**config.mk**
```make
export PLATFORM = ihp-sg13g2
export DESIGN_NAME = fsk_iq_modulator_flat
export DESIGN_NICKNAME = d
export VERILOG_FILES = /design/src/rtl/fsk_iq_modulator_if.sv /design/src/rtl/fsk_iq_modulator.sv /design/src/flat_wrapper.sv
export SDC_FILE = /design/constraint.sdc
export NUM_CORES = 1
export LEC_CHECK = 0
export BUFFER_PORTS_ARGS = -buffer_cell sg13g2_buf_2
export CORE_MARGIN = 22
export CORE_UTILIZATION = 45
export DETAILED_ROUTE_END_ITERATION = 10
export GPL_ROUTABILITY_DRIVEN = 0
export PLACE_DENSITY_LB_ADDON = 0.08
export SLEW_MARGIN = 20
export SYNTH_ARGS = -nofsm -noshare
export SYNTH_HDL_FRONTEND = slang
export SYNTH_SLANG_ARGS = --single-unit
```
**constraint.sdc**
```tcl
create_clock -name clock -period 3.05 [get_ports clock]
set_input_delay 0.4575 -clock clock [delete_from_list [all_inputs] [get_ports clock]]
set_output_delay 0.4575 -clock clock [all_outputs]
set_load 0.05 [all_outputs]
```
**src/rtl/fsk_iq_modulator_if.sv**
```systemverilog
// AXI4-Stream channel bundle shared by the FSK modulator's bit input and I/Q outputs.
interface fsk_iq_modulator_if #(
   parameter int unsigned DATA_W = 16
);
   logic [DATA_W-1:0]   tdata;
   logic [DATA_W/8-1:0] tkeep;
   logic                tvalid;
   logic                tready;
   logic                tlast;

   modport master (output tdata, tkeep, tvalid, tlast, input tready);
   modport slave  (input tdata, tkeep, tvalid, tlast, output tready);
endinterface

```
**src/rtl/fsk_iq_modulator.sv**
```systemverilog
// Continuous-phase FSK modulator: one input bit -> SPS lock-stepped I (sin) / Q (cos) samples.
// Optional macro FSK_PHASE_RESET_EN: phase restarts at 0 for every packet.
module fsk_iq_modulator #(
   parameter int unsigned SPS        = 8,
   parameter int unsigned PHASE_W    = 32,
   parameter int unsigned LUT_AW     = 8,
   parameter logic [31:0] FREQ_INC_0 = 32'h0200_0000,
   parameter logic [31:0] FREQ_INC_1 = 32'h0400_0000,
   parameter int unsigned AMPLITUDE  = 32767
) (
   input  logic               clock,
   input  logic               reset,
   fsk_iq_modulator_if.slave  s_axis_bit,
   fsk_iq_modulator_if.master m_axis_i,
   fsk_iq_modulator_if.master m_axis_q
);
   localparam int unsigned LUT_DEPTH = 1 << LUT_AW;
   localparam int unsigned CNT_W     = (SPS > 1) ? $clog2(SPS) : 1;

   typedef enum logic {S_IDLE, S_SYM} state_t;

   function automatic logic signed [15:0] sine_entry(input int unsigned k);
      real v;
      v = real'(AMPLITUDE) * $sin(6.283185307179586 * real'(k) / real'(LUT_DEPTH));
      if (v >= 0.0) return 16'($rtoi(v + 0.5));
      return -16'($rtoi(0.5 - v));
   endfunction

   logic signed [15:0] w_rom [LUT_DEPTH];
   for (genvar g = 0; g < int'(LUT_DEPTH); g++) begin : g_rom
      localparam logic signed [15:0] ENTRY = sine_entry(g);
      assign w_rom[g] = ENTRY;
   end

   state_t              r_state, w_state_nx;
   logic                r_bit, r_bit_last;
   logic [CNT_W-1:0]    r_cnt;
   logic [PHASE_W-1:0]  r_phase, w_phase_nx, w_inc;
   logic                r_s1_valid, r_s1_last;
   logic signed [15:0]  r_lut_i, r_lut_q;
   logic                r_out_valid, r_out_last;
   logic signed [15:0]  r_out_i, r_out_q;
   logic                w_adv, w_tready, w_issue, w_accept, w_sym_end, w_s0_last;
   logic [LUT_AW-1:0]   w_idx_i, w_idx_q;
   logic                w_unused;

   assign w_adv     = !r_out_valid || (m_axis_i.tready && m_axis_q.tready);
   assign w_sym_end = (r_cnt == CNT_W'(SPS - 1));
   assign w_s0_last = r_bit_last && w_sym_end;
   assign w_accept  = s_axis_bit.tvalid && w_tready;
   assign w_inc     = r_bit ? PHASE_W'(FREQ_INC_1) : PHASE_W'(FREQ_INC_0);
   assign w_idx_i   = r_phase[PHASE_W-1 -: LUT_AW];
   assign w_idx_q   = w_idx_i + LUT_AW'(LUT_DEPTH / 4);
   assign w_unused  = ^{s_axis_bit.tdata[7:1], s_axis_bit.tkeep};

   always_comb begin
      w_state_nx = r_state;
      w_tready   = 1'b0;
      w_issue    = 1'b0;
      unique case (r_state)
         S_IDLE: begin
            w_tready = w_adv;
            if (s_axis_bit.tvalid && w_adv) w_state_nx = S_SYM;
         end
         S_SYM: begin
            w_issue = w_adv;
            if (w_adv && w_sym_end) begin
               w_tready   = 1'b1;
               w_state_nx = s_axis_bit.tvalid ? S_SYM : S_IDLE;
            end
         end
         default: w_state_nx = S_IDLE;
      endcase
      if (reset) w_tready = 1'b0;
   end

   always_comb begin
      w_phase_nx = r_phase + w_inc;
`ifdef FSK_PHASE_RESET_EN
      // Cleared when the tlast sample is issued rather than when it leaves the
      // output register, so a back-to-back next packet still starts at phase 0.
      if (w_s0_last) w_phase_nx = '0;
`endif
   end

   always_ff @(posedge clock) begin
      if (reset) begin
         r_state     <= S_IDLE;
         r_bit       <= 1'b0;
         r_bit_last  <= 1'b0;
         r_cnt       <= '0;
         r_phase     <= '0;
         r_s1_valid  <= 1'b0;
         r_s1_last   <= 1'b0;
         r_lut_i     <= '0;
         r_lut_q     <= '0;
         r_out_valid <= 1'b0;
         r_out_last  <= 1'b0;
         r_out_i     <= '0;
         r_out_q     <= '0;
      end else begin
         r_state <= w_state_nx;
         if (w_accept) begin
            r_bit      <= s_axis_bit.tdata[0];
            r_bit_last <= s_axis_bit.tlast;
            r_cnt      <= '0;
         end else if (w_issue) begin
            r_cnt <= r_cnt + CNT_W'(1);
         end
         if (w_issue) r_phase <= w_phase_nx;
         // ROM stage and output stage advance together; adv = 0 freezes both.
         if (w_adv) begin
            r_s1_valid  <= w_issue;
            r_s1_last   <= w_issue && w_s0_last;
            r_lut_i     <= w_rom[w_idx_i];
            r_lut_q     <= w_rom[w_idx_q];
            r_out_valid <= r_s1_valid;
            r_out_last  <= r_s1_last;
            r_out_i     <= r_lut_i;
            r_out_q     <= r_lut_q;
         end
      end
   end

   assign s_axis_bit.tready = w_tready;
   assign m_axis_i.tdata    = r_out_i;
   assign m_axis_i.tkeep    = '1;
   assign m_axis_i.tvalid   = r_out_valid;
   assign m_axis_i.tlast    = r_out_last;
   assign m_axis_q.tdata    = r_out_q;
   assign m_axis_q.tkeep    = '1;
   assign m_axis_q.tvalid   = r_out_valid;
   assign m_axis_q.tlast    = r_out_last;
endmodule
```
**src/flat_wrapper.sv**
```systemverilog
// flat-port wrapper written by rule: the top's interface ports become plain ports
module fsk_iq_modulator_flat 
#(
   parameter int unsigned SPS        = 8,
   parameter int unsigned PHASE_W    = 32,
   parameter int unsigned LUT_AW     = 8,
   parameter logic [31:0] FREQ_INC_0 = 32'h0200_0000,
   parameter logic [31:0] FREQ_INC_1 = 32'h0400_0000,
   parameter int unsigned AMPLITUDE  = 32767
)
  (clock, reset, s_axis_bit_tdata, s_axis_bit_tkeep, s_axis_bit_tvalid, s_axis_bit_tlast, s_axis_bit_tready, m_axis_i_tdata, m_axis_i_tkeep, m_axis_i_tvalid, m_axis_i_tlast, m_axis_i_tready, m_axis_q_tdata, m_axis_q_tkeep, m_axis_q_tvalid, m_axis_q_tlast, m_axis_q_tready);
  fsk_iq_modulator_if s_axis_bit_i ();
  fsk_iq_modulator_if m_axis_i_i ();
  fsk_iq_modulator_if m_axis_q_i ();
  input  logic clock;
  input  logic reset;
  input wire logic [$bits(s_axis_bit_i.tdata)-1:0] s_axis_bit_tdata;
  input wire logic [$bits(s_axis_bit_i.tkeep)-1:0] s_axis_bit_tkeep;
  input wire logic [$bits(s_axis_bit_i.tvalid)-1:0] s_axis_bit_tvalid;
  input wire logic [$bits(s_axis_bit_i.tlast)-1:0] s_axis_bit_tlast;
  output wire logic [$bits(s_axis_bit_i.tready)-1:0] s_axis_bit_tready;
  output wire logic [$bits(m_axis_i_i.tdata)-1:0] m_axis_i_tdata;
  output wire logic [$bits(m_axis_i_i.tkeep)-1:0] m_axis_i_tkeep;
  output wire logic [$bits(m_axis_i_i.tvalid)-1:0] m_axis_i_tvalid;
  output wire logic [$bits(m_axis_i_i.tlast)-1:0] m_axis_i_tlast;
  input wire logic [$bits(m_axis_i_i.tready)-1:0] m_axis_i_tready;
  output wire logic [$bits(m_axis_q_i.tdata)-1:0] m_axis_q_tdata;
  output wire logic [$bits(m_axis_q_i.tkeep)-1:0] m_axis_q_tkeep;
  output wire logic [$bits(m_axis_q_i.tvalid)-1:0] m_axis_q_tvalid;
  output wire logic [$bits(m_axis_q_i.tlast)-1:0] m_axis_q_tlast;
  input wire logic [$bits(m_axis_q_i.tready)-1:0] m_axis_q_tready;
  assign s_axis_bit_i.tdata = s_axis_bit_tdata;
  assign s_axis_bit_i.tkeep = s_axis_bit_tkeep;
  assign s_axis_bit_i.tvalid = s_axis_bit_tvalid;
  assign s_axis_bit_i.tlast = s_axis_bit_tlast;
  assign s_axis_bit_tready = s_axis_bit_i.tready;
  assign m_axis_i_tdata = m_axis_i_i.tdata;
  assign m_axis_i_tkeep = m_axis_i_i.tkeep;
  assign m_axis_i_tvalid = m_axis_i_i.tvalid;
  assign m_axis_i_tlast = m_axis_i_i.tlast;
  assign m_axis_i_i.tready = m_axis_i_tready;
  assign m_axis_q_tdata = m_axis_q_i.tdata;
  assign m_axis_q_tkeep = m_axis_q_i.tkeep;
  assign m_axis_q_tvalid = m_axis_q_i.tvalid;
  assign m_axis_q_tlast = m_axis_q_i.tlast;
  assign m_axis_q_i.tready = m_axis_q_tready;
  fsk_iq_modulator #(.SPS(SPS), .PHASE_W(PHASE_W), .LUT_AW(LUT_AW), .FREQ_INC_0(FREQ_INC_0), .FREQ_INC_1(FREQ_INC_1), .AMPLITUDE(AMPLITUDE)) u_core (.clock(clock), .reset(reset), .s_axis_bit(s_axis_bit_i), .m_axis_i(m_axis_i_i), .m_axis_q(m_axis_q_i));
endmodule
```
# After elaboration in Yosys (flattened, before gate mapping)

Memories as Yosys holds them, arrays and structs flattened. A register that Yosys moved wholly into a read port is not among the register bits.
Cells that the tools add are included.

$add $sub $neg: 3
Eq/ne operators: 1
Mux-type cells: 9
Bitwise logic cells: 3
Reductions and logical operators: 9

Operators by type and width:

| operator                                                      | count |
|---|---|
| 32-bit adder                                                  | 1 |
| 27-bit two-way mux                                            | 1 |
| 8-bit NOT with 9-bit output                                   | 2 |
| 8-bit by 7-bit adder with 8-bit output, second input constant | 1 |
| 1-bit logical AND                                             | 6 |
| 1-bit two-way mux                                             | 6 |
| 1-bit one-hot mux with 2 select lines                         | 2 |
| 3-bit by 1-bit adder with 3-bit output, second input constant | 1 |
| 3-bit equality test, second input constant                    | 1 |
| 2-bit OR reduction                                            | 1 |
| 1-bit zero test                                               | 1 |
| 1-bit logical OR                                              | 1 |
| 1-bit NOT                                                     | 1 |

Flip-flop bits (word level): 74
ROM bits: 8192
Input port bits: 24
Logic and storage cells: 38
Memories: 2

Memories:

| name            | depth | bits a word | read ports | clocked after Yosys merged registers in | write ports | line                    | RTL |
|---|---|---|---|---|---|---|---|
| (no name shown) | 256   | 16          | 1          | 1                                       | 0           | fsk_iq_modulator.sv:115 | `r_lut_i <= w_rom[w_idx_i];` |
| (no name shown) | 256   | 16          | 1          | 1                                       | 0           | fsk_iq_modulator.sv:116 | `r_lut_q <= w_rom[w_idx_q];` |

# Longest topological paths before layout

Gate-level depths: netlist (run 1).

Depth in word-level cells: 8
Depth in mapped cells: 10
Depth with buffers taken out: 6

# Least setup slack after synthesis (run 1)

OpenSTA, ideal clock, no wires.

Path kind: input port to flip-flop
Start: input port m_axis_q_tready
End: register u_core.r_bit_last
Library setup time: 117 ps
Arrival: 1679 ps
Data required time: 2933 ps
Slack: 1254 ps
Stages: 6
Buffers on the path: 1
Cell sequence: nand2_1 a221oi_1 and2_1 buf_1 mux2_1 and2_1

Word-level cells in the longest chain between the ends: 7

Ends and longest elaborated chain:

| what                                    | line                    | RTL |
|---|---|---|
| start, declared                         | flat_wrapper.sv:31      | `input wire logic [$bits(m_axis_q_i.tready)-1:0] m_axis_q_tready;` |
| 1-bit logical AND *                     | fsk_iq_modulator.sv:47  | `assign w_adv = !r_out_valid \|\| (m_axis_i.tready && m_axis_q.tready);` |
| 1-bit logical OR *                      | fsk_iq_modulator.sv:47  |  |
| 1-bit logical AND                       | fsk_iq_modulator.sv:67  | `if (w_adv && w_sym_end) begin` |
| 1-bit two-way mux                       | fsk_iq_modulator.sv:67  |  |
| 1-bit one-hot mux with 2 select lines * | fsk_iq_modulator.sv:60  | `unique case (r_state)` |
| 1-bit two-way mux *                     | fsk_iq_modulator.sv:74  | `if (reset) w_tready = 1'b0;` |
| net s_axis_bit_tready                   | flat_wrapper.sv:21      | `output wire logic [$bits(s_axis_bit_i.tready)-1:0] s_axis_bit_tready;` |
| 1-bit logical AND *                     | fsk_iq_modulator.sv:50  | `assign w_accept = s_axis_bit.tvalid && w_tready;` |
| end signal, assigned                    | fsk_iq_modulator.sv:105 | `r_bit_last <= s_axis_bit.tlast;` |
| end, declared                           | fsk_iq_modulator.sv:36  | `logic r_bit, r_bit_last;` |

Mark *: on every way through the listed nets, which the timed path passes. The rest lies on a longest branch.
A chain may end at the register's enable or synchronous reset.

# Final worst setup path (run 1)

Start: register u_core.r_phase[27]
End: register u_core.r_lut_q[6]

Word-level cells in the longest chain between the ends: 2

Ends and longest elaborated chain:

| what                                              | line                    | RTL |
|---|---|---|
| start, declared                                   | fsk_iq_modulator.sv:38  | `logic [PHASE_W-1:0] r_phase, w_phase_nx, w_inc;` |
| start signal, assigned                            | fsk_iq_modulator.sv:110 | `if (w_issue) r_phase <= w_phase_nx;` |
| 8-bit by 7-bit adder with 8-bit output            | fsk_iq_modulator.sv:53  | `assign w_idx_q = w_idx_i + LUT_AW'(LUT_DEPTH / 4);` |
| 8-bit NOT with 9-bit output (not written as such) | fsk_iq_modulator.sv:116 |  |
| end, declared                                     | fsk_iq_modulator.sv:40  | `logic signed [15:0] r_lut_i, r_lut_q;` |

No other way between the ends.

==> results.toml, run 1 <==
[synthesis]
ys_top_cells_by_area = "dfrbpq_1 29%, o21ai_1 8.6%, a21oi_1 7.9%"
yosysTopAreaCell = "dfrbpq_1"
syn_inst = 1058
synth_top_cell_area_share_pct = 29.49
syn_area_per_cell_um2 = 12.72
synth_cell_type_count = 38
synth-warning-count = 1
syn-cell-area_um2 = 13460
ys_seq_elements = 81
ys_seq_area_share_pct = 29.49

[floorplan]
core_um2 = 29390
initial_core_util_pct = 45.78
die_x_um = 216.9
die_y_um = 216.9
well_tap_count = 0
pin_count = 65
design.die.area_um2 = 47060
rows = 45

[sta]
hold_viol_final = 0
setup_tns_ns = 0
fin_worst_skew_ns = 0.01192
min_period_over_period_pct = 68.16
min_period_ns = 2.079
max_freq_ghz = 0.4810
drv_slew = 0
timing.slew.headroom_pct = 79.90
drv_fanout = 1
setup_violations = 0
rsz0062_at_grt = "false"
worst_slew_pin_slew_ns = 0.5039

[critical_path]
cp.required_ns = 3.23
arrival_ns = 2.26
critPathKind = "register to register"
cp.depth = 9
critPathBufInv = 3
ff2ff_setup_slack_ns = 0.97
startpoint = "u_core.r_phase[27]"
cp-end-kind = "register"
crit_family = "compound AO/OA/AOI/OAI gates"
rr_worst_depth = 9
timing.rr.end = "u_core.r_lut_q[6]"
rr_startpoint = "u_core.r_phase[27]"
crit_end = "u_core.r_lut_q[6]"
cp_slowest_stage_delay_ns = 0.34
crit_chain = "buf_2 > buf_1 > nor2b_2 > buf_1 > a221oi_1 > a221oi_1 > mux2_1 > and2_1 > a21o_1"
cp_max_fo = 8
startpoint_type = "register"
crit_path_top_delay_cell = "a221oi_1"

[clocking]
postCtsSetupRepairBufs = 0
clockBufferDepth = 2
cts_resized = 0
cts_sinks = 81
htreeDepth = 4
path_clk_slew_ns = 0.03
cts_hold_buf = 0
cts_made_buffers = 17
cts-root-buf = "buf_8"
cts_tree = "done"
clk_latency_ns = 0.31

[worst_hold_path]
hp-class = "register to register"

[power]
peakVddDrop_mv = 6.026
power.internal_mw = 2.444
p_leak_nw = 952.4
p_per_area_nw_per_um2 = 209.5
p_seq_share_pct = 49.2
p_sw_mw = 0.6807
clkPwrFrac_pct = 37.1
p_comb_share_pct = 13.6
switching_share_pct = 21.78
totalPowerFinal_mw = 3.125

[global_routing]
overflow = 0
grt_pass1_vias = 8136
grt_util_all_layers_pct = 10.84
antenna_found_initial = 0
grt_max_degree = 17
grt_pass1_wl_um = 58410

[final_layout]
n_antenna_cell = 0
area_delta_synth_final_pct = 10.87
drive_gt1_share_pct = 6.899
postLayoutCellArea_um2 = 14920
nets = 1243

[detailed_routing]
drc = 0
routed_wl_um = 38570
antenna_left = 0
vias = 8586
wl_per_cell_um = 31.31
dr.first_iter.drc_count = 841
firstDrtPassIters = 5
routed_via_density = 6.969

[placed_design]
io_buffers = 43
postPlaceCellArea_um2 = 14090
hpwl_um = 30590

[flow_run]
cap_violations = 0

[run_status]
status = "finished with violations"
violations = "fanout limit"
[power groups by stage]
stage / Combinational (mW) / Sequential (mW) / Clock, mW
2_1_floorplan: 0.276 / 1.58 / 0
3_3_place_gp: 0.418 / 1.55 / 0
3_5_place_dp: 0.417 / 1.55 / 0
4_1_cts: 0.419 / 1.54 / 1.18
5_1_grt: 0.466 / 1.54 / 1.23
6_report: 0.427 / 1.54 / 1.16
[synth_stat cells]
library cell,instances
or4_1,3
nand2b_1,24
inv_4,1
and3_1,2
xor2_1,6
a22oi_1,44
tiehi,1
nor2_2,6
a21o_1,27
a221oi_1,51
inv_2,3
nor3_2,2
nand2b_2,1
buf_16,1
nor3_1,17
nand2_2,3
inv_1,13
or3_1,2
nor2_1,81
buf_1,50
nand3_1,34
a21oi_1,117
buf_8,11
nand4_1,17
xnor2_1,12
buf_4,25
nand3b_1,7
or2_1,16
mux2_1,12
nor4_1,13
dfrbpq_1,81
o21ai_1,127
and2_1,31
and4_1,2
nor2b_2,5
buf_2,47
nor2b_1,23
nand2_1,140
[sequential cells by signal, indices dropped and copies added (netlist names)]
register	cells
u_core.m_axis_i.tdata	16
u_core.m_axis_i.tlast	1
u_core.m_axis_i.tvalid	1
u_core.m_axis_q.tdata	16
u_core.r_bit	1
u_core.r_bit_last	1
u_core.r_cnt	3
u_core.r_lut_i	16
u_core.r_lut_q	16
u_core.r_phase	7
u_core.r_s1_last	1
u_core.r_s1_valid	1
u_core.r_state	1
[kinds of logic (layout without fill, tap and decap cells)]
group	after synthesis	in the layout	synth area share (%)
other	1	85	0.05394
AO/OA/AOI/OAI	366	366	28.05
buffers and inverters	151	241	11.60
flip-flops	81	81	29.49
AND/OR/NAND/NOR	429	429	27.25
XOR/XNOR	18	18	1.942
multiplexers	12	12	1.618
[worst min path at each step]
stage,startpoint,to,slack [ns],cells after the start
2_1_floorplan,u_core.r_lut_q[9],u_core.r_lut_q[9],0.26,2
3_3_place_gp,u_core.r_lut_q[9],u_core.r_lut_q[9],0.28,2
3_5_place_dp,u_core.r_s1_valid,u_core.m_axis_i.tvalid,0.28,2
4_1_cts,u_core.r_s1_valid,u_core.m_axis_i.tvalid,0.29,2
5_1_grt,u_core.r_s1_valid,u_core.m_axis_i.tvalid,0.31,2
6_report,u_core.m_axis_q.tdata[3],u_core.m_axis_q.tdata[3],0.29,2
[final cells by class]
| cell class | instances | area, um^2 |
|---|---|---|
| Timing Repair Buffer | 192 | 1479 |
| Fill cell | 1852 | 14470 |
| Clock buffer | 17 | 749.3 |
| Sequential cell | 81 | 3968 |
| Inverter | 17 | 103.4 |
| Tie cell | 85 | 616.9 |
| Multi-Input combinational cell | 825 | 7922 |
| Clock inverter | 15 | 81.65 |
[metrics by stage]
step | setup WS [ns] | hold slack [ns] | utilization [%] | std cells
3_3_place_gp | 1.018 | 0.2762 | 47.93 | 1200
4_1_cts | 1.044 | 0.2877 | 50.76 | 1232
5_1_grt | 0.8877 | 0.3061 | 50.76 | 1232
6_report | 0.9710 | 0.2899 | 50.76 | 1232
3_5_place_dp | 1.044 | 0.2824 | 47.93 | 1200
2_1_floorplan | 1.254 | 0.2626 | - | 1142
[cell usage in the layout, fill, tap and decap left out, types with 2 or more instances in the layout]
| cell | synthesis | routed |
|---|---|---|
| buf_1 | 50 | 145 |
| nand2_1 | 140 | 140 |
| o21ai_1 | 127 | 127 |
| a21oi_1 | 117 | 117 |
| tiehi | 1 | 85 |
| nor2_1 | 81 | 81 |
| dfrbpq_1 | 81 | 81 |
| a221oi_1 | 51 | 51 |
| buf_2 | 47 | 47 |
| a22oi_1 | 44 | 44 |
| nand3_1 | 34 | 34 |
| and2_1 | 31 | 31 |
| inv_1 | 13 | 28 |
| a21o_1 | 27 | 27 |
| nand2b_1 | 24 | 24 |
| nor2b_1 | 23 | 23 |
| nand4_1 | 17 | 17 |
| nor3_1 | 17 | 17 |
| or2_1 | 16 | 16 |
| buf_16 | 1 | 16 |
| nor4_1 | 13 | 13 |
| xnor2_1 | 12 | 12 |
| mux2_1 | 12 | 12 |
| nand3b_1 | 7 | 7 |
| nor2_2 | 6 | 6 |
| xor2_1 | 6 | 6 |
| nor2b_2 | 5 | 5 |
| inv_2 | 3 | 3 |
| nand2_2 | 3 | 3 |
| or4_1 | 3 | 3 |
| or3_1 | 2 | 2 |
| nor3_2 | 2 | 2 |
| and4_1 | 2 | 2 |
| and3_1 | 2 | 2 |
[per-layer routing]
layer | vias up | wire, um | track usage [%]
Metal5 | - | 146 | 0
Metal4 | 30 | 3651 | 0.3741
Metal1 | 4054 | - | -
Metal2 | 3930 | 16910 | 26.19
Metal3 | 572 | 17860 | 17.77
[worst min-delay path: cells and delay by family, from the launching register on]
family / cells / cell delay (ns)
flops: 1 / 0.17
compound gates: 1 / 0.05
simple gates: 1 / 0.03
Power figures use the tool's default switching activity.
==> run 2: changes to the inputs <==
--- a/config.mk
+++ b/config.mk
@@ -5,6 +5,7 @@
 export SDC_FILE = /design/constraint.sdc
 export NUM_CORES = 1
 export LEC_CHECK = 0
+export ABC_AREA = 1
 export BUFFER_PORTS_ARGS = -buffer_cell sg13g2_buf_2
 export CORE_MARGIN = 22
 export CORE_UTILIZATION = 45
==> constraint.sdc (replaced) <==
create_clock -name clock -period 1.75 [get_ports clock]
set_input_delay 0.2625 -clock clock [delete_from_list [all_inputs] [get_ports clock]]
set_output_delay 0.2625 -clock clock [all_outputs]
set_load 0.05 [all_outputs]
==> run 2 against run 1 <==
Against the previous run:
- die area shrank 19%
- first-iteration DRC count down 49%
- area after synthesis is 23% lower
- highest routed layer unchanged
- critical path type unchanged
- the run still ends with fanout limit unresolved
- worst hold slack worse by 0.14 ns
==> results.toml, run 2 <==
[placed_design]
io_buffers = 43
hpwl_um = 18150
postPlaceCellArea_um2 = 11380

[sta]
fin_worst_skew_ns = 0.01157
worst_slew_pin_slew_ns = 0.3506
rsz0062_at_grt = "false"
min_period_over_period_pct = 89.81
drv_slew = 0
max_freq_ghz = 0.6362
hold_viol_final = 0
drv_fanout = 1
timing.slew.headroom_pct = 86.02
min_period_ns = 1.572
setup_tns_ns = 0
setup_violations = 0

[clocking]
clk_latency_ns = 0.30
cts_hold_buf = 0
htreeDepth = 4
cts-root-buf = "buf_8"
clockBufferDepth = 2
postCtsSetupRepairBufs = 0
path_clk_slew_ns = 0.03
cts_tree = "done"
cts_made_buffers = 17
cts_sinks = 81

[synthesis]
synth-xor-area-share_pct = 0.4201
synth-warning-count = 1
synthSimpleGateAreaFrac_pct = 34.01
synthTopCellsByCount = "193 x nand2_1, 93 x o21ai_1, 86 x nand3_1"
syn_inst = 838
ys_top_cells_by_area = "dfrbpq_1 38%, nand2_1 14%, o21ai_1 8.1%"
synthMostInstantiatedCell = "nand2_1"
yosysTopAreaCell = "dfrbpq_1"
ys_seq_area_share_pct = 38.28
syn_area_per_cell_um2 = 12.37
syn-cell-area_um2 = 10370
synth_cell_type_count = 30
synthMuxAreaShare_pct = 0
synth_compound_area_share_pct = 17.10
synth_comb_area_leader = "simple AND/OR/NAND/NOR gates"
synth-main-ff-cell = "dfrbpq_1"
ys_seq_elements = 81
synth_top_cell_area_share_pct = 38.28

[floorplan]
die_x_um = 195.8
die_y_um = 195.8
initial_core_util_pct = 46.36
rows = 39
core_um2 = 22360
pin_count = 65
design.die.area_um2 = 38330
well_tap_count = 0

[run_status]
status = "finished with violations"
violations = "fanout limit"

[critical_path]
arrival_ns = 1.75
cp_common_cell = "nand2_1"
critPathBufInv = 2
crit_family = "simple AND/OR/NAND/NOR gates"
startpoint_type = "register"
cp-end-kind = "register"
crit_chain = "buf_2 > nand2_2 > nand2_2 > inv_1 > nand3_1 > nand2_1 > nand2_1 > nand2_1 > nand2_1 > nand2_1 > nor3_1 > nor2_1"
cp_max_fo = 8
cp_slowest_stage_delay_ns = 0.32
crit_path_top_delay_cell = "dfrbpq_1"
cp.required_ns = 1.93
critPathKind = "register to register"

[detailed_routing]
firstDrtPassIters = 5
wl_per_cell_um = 21.89
routed_via_density = 5.804
metal2Wirelength_um = 10420
route.metal3.wl_um = 10560
drc = 0
dr_wl_metal4_um = 1320
vias = 5914
antenna_left = 0
routed_wl_um = 22310
dr.first_iter.drc_count = 431

[global_routing]
overflow = 0
grt_max_degree = 17
grt_pass1_vias = 5889
grt_util_all_layers_pct = 7.832
antenna_found_initial = 0
grt_pass1_wl_um = 35540

[final_layout]
fill_cells = 1331
drive_gt1_share_pct = 11.58
final_common_cell = "nand2_1"
layout_common_cells = "193 x nand2_1, 93 x o21ai_1, 86 x nand3_1, 85 x tiehi, 81 x a21oi_1"
nets = 1030
postLayoutCellArea_um2 = 12220
area_delta_synth_final_pct = 17.85
n_antenna_cell = 0

[worst_hold_path]
hp-class = "primary input to register"

[flow_run]
cap_violations = 0

[power]
p_leak_nw = 688.4
peakVddDrop_mv = 5.425
p_per_area_nw_per_um2 = 431.7
## run 2: cells by family (layout without fill, tap and decap cells)
kind of cell / count (synthesis) / in the layout
XOR/XNOR: 3 / 3
buffers and inverters: 131 / 228
other: 1 / 85
AND/OR/NAND/NOR: 433 / 433
flip-flops: 81 / 81
AO/OA/AOI/OAI: 189 / 189
## run 2: worst min-delay path: cells and delay by family
family | cells | cell delay [ns]
buffers and inverters | 1 | 0.06
and+or+nand+nor | 1 | 0.04
AOI/OAI and AO/OA | 1 | 0.05
## run 2: cell type report
type                            count  area [um^2]  share of cell area (%)
Inverter                           71        426.4                   3.490
Tie cell                           85        616.9                   5.050
Clock buffer                       17        749.3                   6.134
Clock inverter                     15        81.65                  0.6683
Multi-Input combinational cell    625         5342                   43.72
Sequential cell                    81         3970                   32.50
Timing Repair Buffer              125         1031                   8.436
## run 2: what timing repair did
action	in CTS	in global routing
setup endpoints to repair	0	1
hold endpoints to repair	0	0
resized for setup	0	1
## run 2: final timing paths
path,depth (start not counted),endpoint,start,slack (ns)
setup / recovery,12,u_core.r_lut_i[11],u_core.r_phase[27],0.18
hold / removal,3,u_core.r_state,s_axis_bit_tvalid,0.15
setup reg to reg,12,u_core.r_lut_i[11],u_core.r_phase[27],0.18
hold reg to reg,2,u_core.m_axis_q.tdata[8],u_core.m_axis_q.tdata[8],0.28
## run 2: power breakdown
part | internal [mW] | switching (mW)
Combinational | 0.171 | 0.418
Sequential | 2.65 | 0.0439
Clock | 1.39 | 0.599
Total | 4.21 | 1.06
## run 2: layer usage
metal / GRT usage, % / part of all wire [%] / vias up
Metal5: 0 / 0.027 / -
Metal4: 0 / 5.9 / 2
Metal3: 13.60 / 47 / 215
Metal2: 18.20 / 47 / 2640
Metal1: - / - / 3057
## run 2: stage by stage
stage	std cells	setup WS [ns]	total power, mW	hold WS, ns	utilization (%)
2_1_floorplan	922	0.3158	3.142	0.2662	-
3_3_place_gp	987	0.1975	3.294	0.2744	50.91
3_5_place_dp	987	0.1819	3.299	0.2790	50.91
4_1_cts	1019	0.1975	5.327	0.1509	54.63
5_1_grt	1019	0.01050	5.482	0.1201	54.63
6_report	1019	0.1782	5.273	0.1519	54.63
==> run 3: changes to the inputs <==
--- a/config.mk
+++ b/config.mk
@@ -12,7 +12,7 @@
 export DETAILED_ROUTE_END_ITERATION = 10
 export GPL_ROUTABILITY_DRIVEN = 0
 export PLACE_DENSITY_LB_ADDON = 0.08
-export SLEW_MARGIN = 20
+export SLEW_MARGIN = 10
 export SYNTH_ARGS = -nofsm -noshare
 export SYNTH_HDL_FRONTEND = slang
 export SYNTH_SLANG_ARGS = --single-unit
==> constraint.sdc (replaced) <==
create_clock -name clock -period 1.5 [get_ports clock]
set_input_delay 0.225 -clock clock [delete_from_list [all_inputs] [get_ports clock]]
set_output_delay 0.225 -clock clock [all_outputs]
set_load 0.05 [all_outputs]
==> run 3 against run 2 <==
Against the previous run:
- the flow still finishes with violations (fanout limit)
- non-clock buffer count grew 48
- first-iteration DRC count shrank 13%
- final area grew 4.2%
- worst hold slack lost 0.038 ns
- critical path depth shrank 2
- clock skew shrank 0.0059 ns
- via count grew 3.7%
- clock power grew 18%
- register-to-register slack lost 0.098 ns
- flip-flop and latch count is the same
- critical endpoint is now u_core.r_lut_q[9]
- largest power group unchanged
==> results.toml, run 3 (synthesized netlist as in run 2, its figures left out) <==
[run_status]
status = "finished with violations"
violations = "fanout limit"

[global_routing]
overflow = 0
antenna_found_initial = 0
grt_util_all_layers_pct = 8.190
grt_pass1_vias = 6141
grt_max_degree = 17
grt_pass1_wl_um = 37040

[clocking]
htreeDepth = 4
clk_latency_ns = 0.30
cts_hold_buf = 0
cts-root-buf = "buf_8"
cts_sinks = 81
cts_tree = "done"
clockBufferDepth = 2
path_clk_slew_ns = 0.03
cts_made_buffers = 17

[sta]
drv_fanout = 1
fin_worst_skew_ns = 0.005637
min_period_ns = 1.420
hold_ws_ns = 0.1137
hold_viol_final = 0
min_period_over_period_pct = 94.64
timing.slew.headroom_pct = 90.58
worst_slew_pin_slew_ns = 0.2361
layout_setup_ws_ns = 0.08043
max_freq_ghz = 0.7044
setup_violations = 0
drv_slew = 0

[floorplan]
design.die.area_um2 = 38330
well_tap_count = 0
die_y_um = 195.8
initial_core_util_pct = 46.36
pin_count = 65
core_um2 = 22360
rows = 39
die_x_um = 195.8

[placed_design]
io_buffers = 43
hpwl_um = 19040
postPlaceCellArea_um2 = 11830
post-place-cells = 1032
place_ws_ns = 0.01952

[final_layout]
nets = 1078
fill_cells = 1350
layout_common_cells = "190 x nand2_1, 101 x buf_1, 93 x o21ai_1, 86 x nand3_1, 85 x tiehi"
final_common_cell = "nand2_1"
area_delta_synth_final_pct = 22.79
n_antenna_cell = 0
final_cells = 1067
postLayoutCellArea_um2 = 12730
drive_gt1_share_pct = 13.50

[detailed_routing]
vias = 6133
routed_wl_um = 23370
dr.first_iter.drc_count = 375
antenna_left = 0
drc = 0
firstDrtPassIters = 4
wl_per_cell_um = 21.90
routed_via_density = 5.748

[power]
totalPowerFinal_mw = 6.196
p_leak_nw = 656.2
p_per_area_nw_per_um2 = 486.8
peakVddDrop_mv = 11.60

[critical_path]
cp-end-kind = "register"
startpoint = "u_core.r_phase[27]"
cp.required_ns = 1.67
arrival_ns = 1.59
rr_worst_depth = 10
cp_max_fo = 7
critPathKind = "register to register"
rr_startpoint = "u_core.r_phase[27]"
ff2ff_setup_slack_ns = 0.08
crit_end = "u_core.r_lut_q[9]"
startpoint_type = "register"
timing.rr.end = "u_core.r_lut_q[9]"

[flow_run]
cap_violations = 0

[worst_hold_path]
hp-class = "primary input to register"
-- run 3: cell count changes in the layout (fill, tap and decap cells not counted), moves of 5 or more --
cell	delta
buf_1	+28
buf_2	+9
buf_4	+6
buf_8	+5
-- run 3: how the worst min path moves through the flow --
stage / from / depth (start not counted) / to / slack [ns]
floorplan: u_core.r_bit_last / 2 / u_core.r_bit_last / 0.27
global placement: u_core.m_axis_q.tdata[2] / 2 / u_core.m_axis_q.tdata[2] / 0.27
detailed placement: u_core.m_axis_i.tdata[8] / 2 / u_core.m_axis_i.tdata[8] / 0.28
CTS: reset / 2 / u_core.r_phase[31] / 0.09
global route: reset / 2 / u_core.r_phase[31] / 0.1
finish: reset / 2 / u_core.r_phase[31] / 0.11
-- run 3: repair_timing --
action / in CTS / in global routing
resized for setup: 0 / 9
setup buffers: 0 / 3
setup endpoints to repair: 0 / 20
-- run 3: area by class of cell --
cell class	instances	area, um^2	share of cell area (%)
Clock buffer	17	749.3	5.887
Clock inverter	15	81.65	0.6415
Tie cell	85	616.9	4.847
Inverter	71	426.4	3.350
Sequential cell	81	3970	31.19
Timing Repair Buffer	173	1520	11.95
Multi-Input combinational cell	625	5363	42.14
-- run 3: where the power goes --
part           switching [mW]  internal (mW)
clock                   0.712           1.62
combinational           0.503          0.218
sequential             0.0494           3.09
total                    1.26           4.93
-- run 3: through the flow --
step,TNS [ns],util (%)
floorplan,0,-
global placement,0,52.92
detailed placement,0,52.92
CTS,0,56.64
global route,-0.004648,56.92
finish,0,56.92
-- run 3: critical path: stages (launching register included) --
cell	delay (ns)
dfrbpq_1	0.24
buf_4	0.16
nand2_2	0.13
nand2_2	0.11
nand2_1	0.12
nand3b_1	0.11
nand2_1	0.10
nand2_1	0.05
nand3_1	0.07
nor3_1	0.14
nor2_1	0.06
-- run 3: metal layers --
layer	vias up	part of all wire (%)	GRT usage (%)	routed length (um)
Metal2	2739	49	19.43	11390
Metal3	230	46	13.82	10700
Metal5	-	0.23	0	54
Metal4	4	5.3	0.1155	1233
Metal1	3160	-	-	-
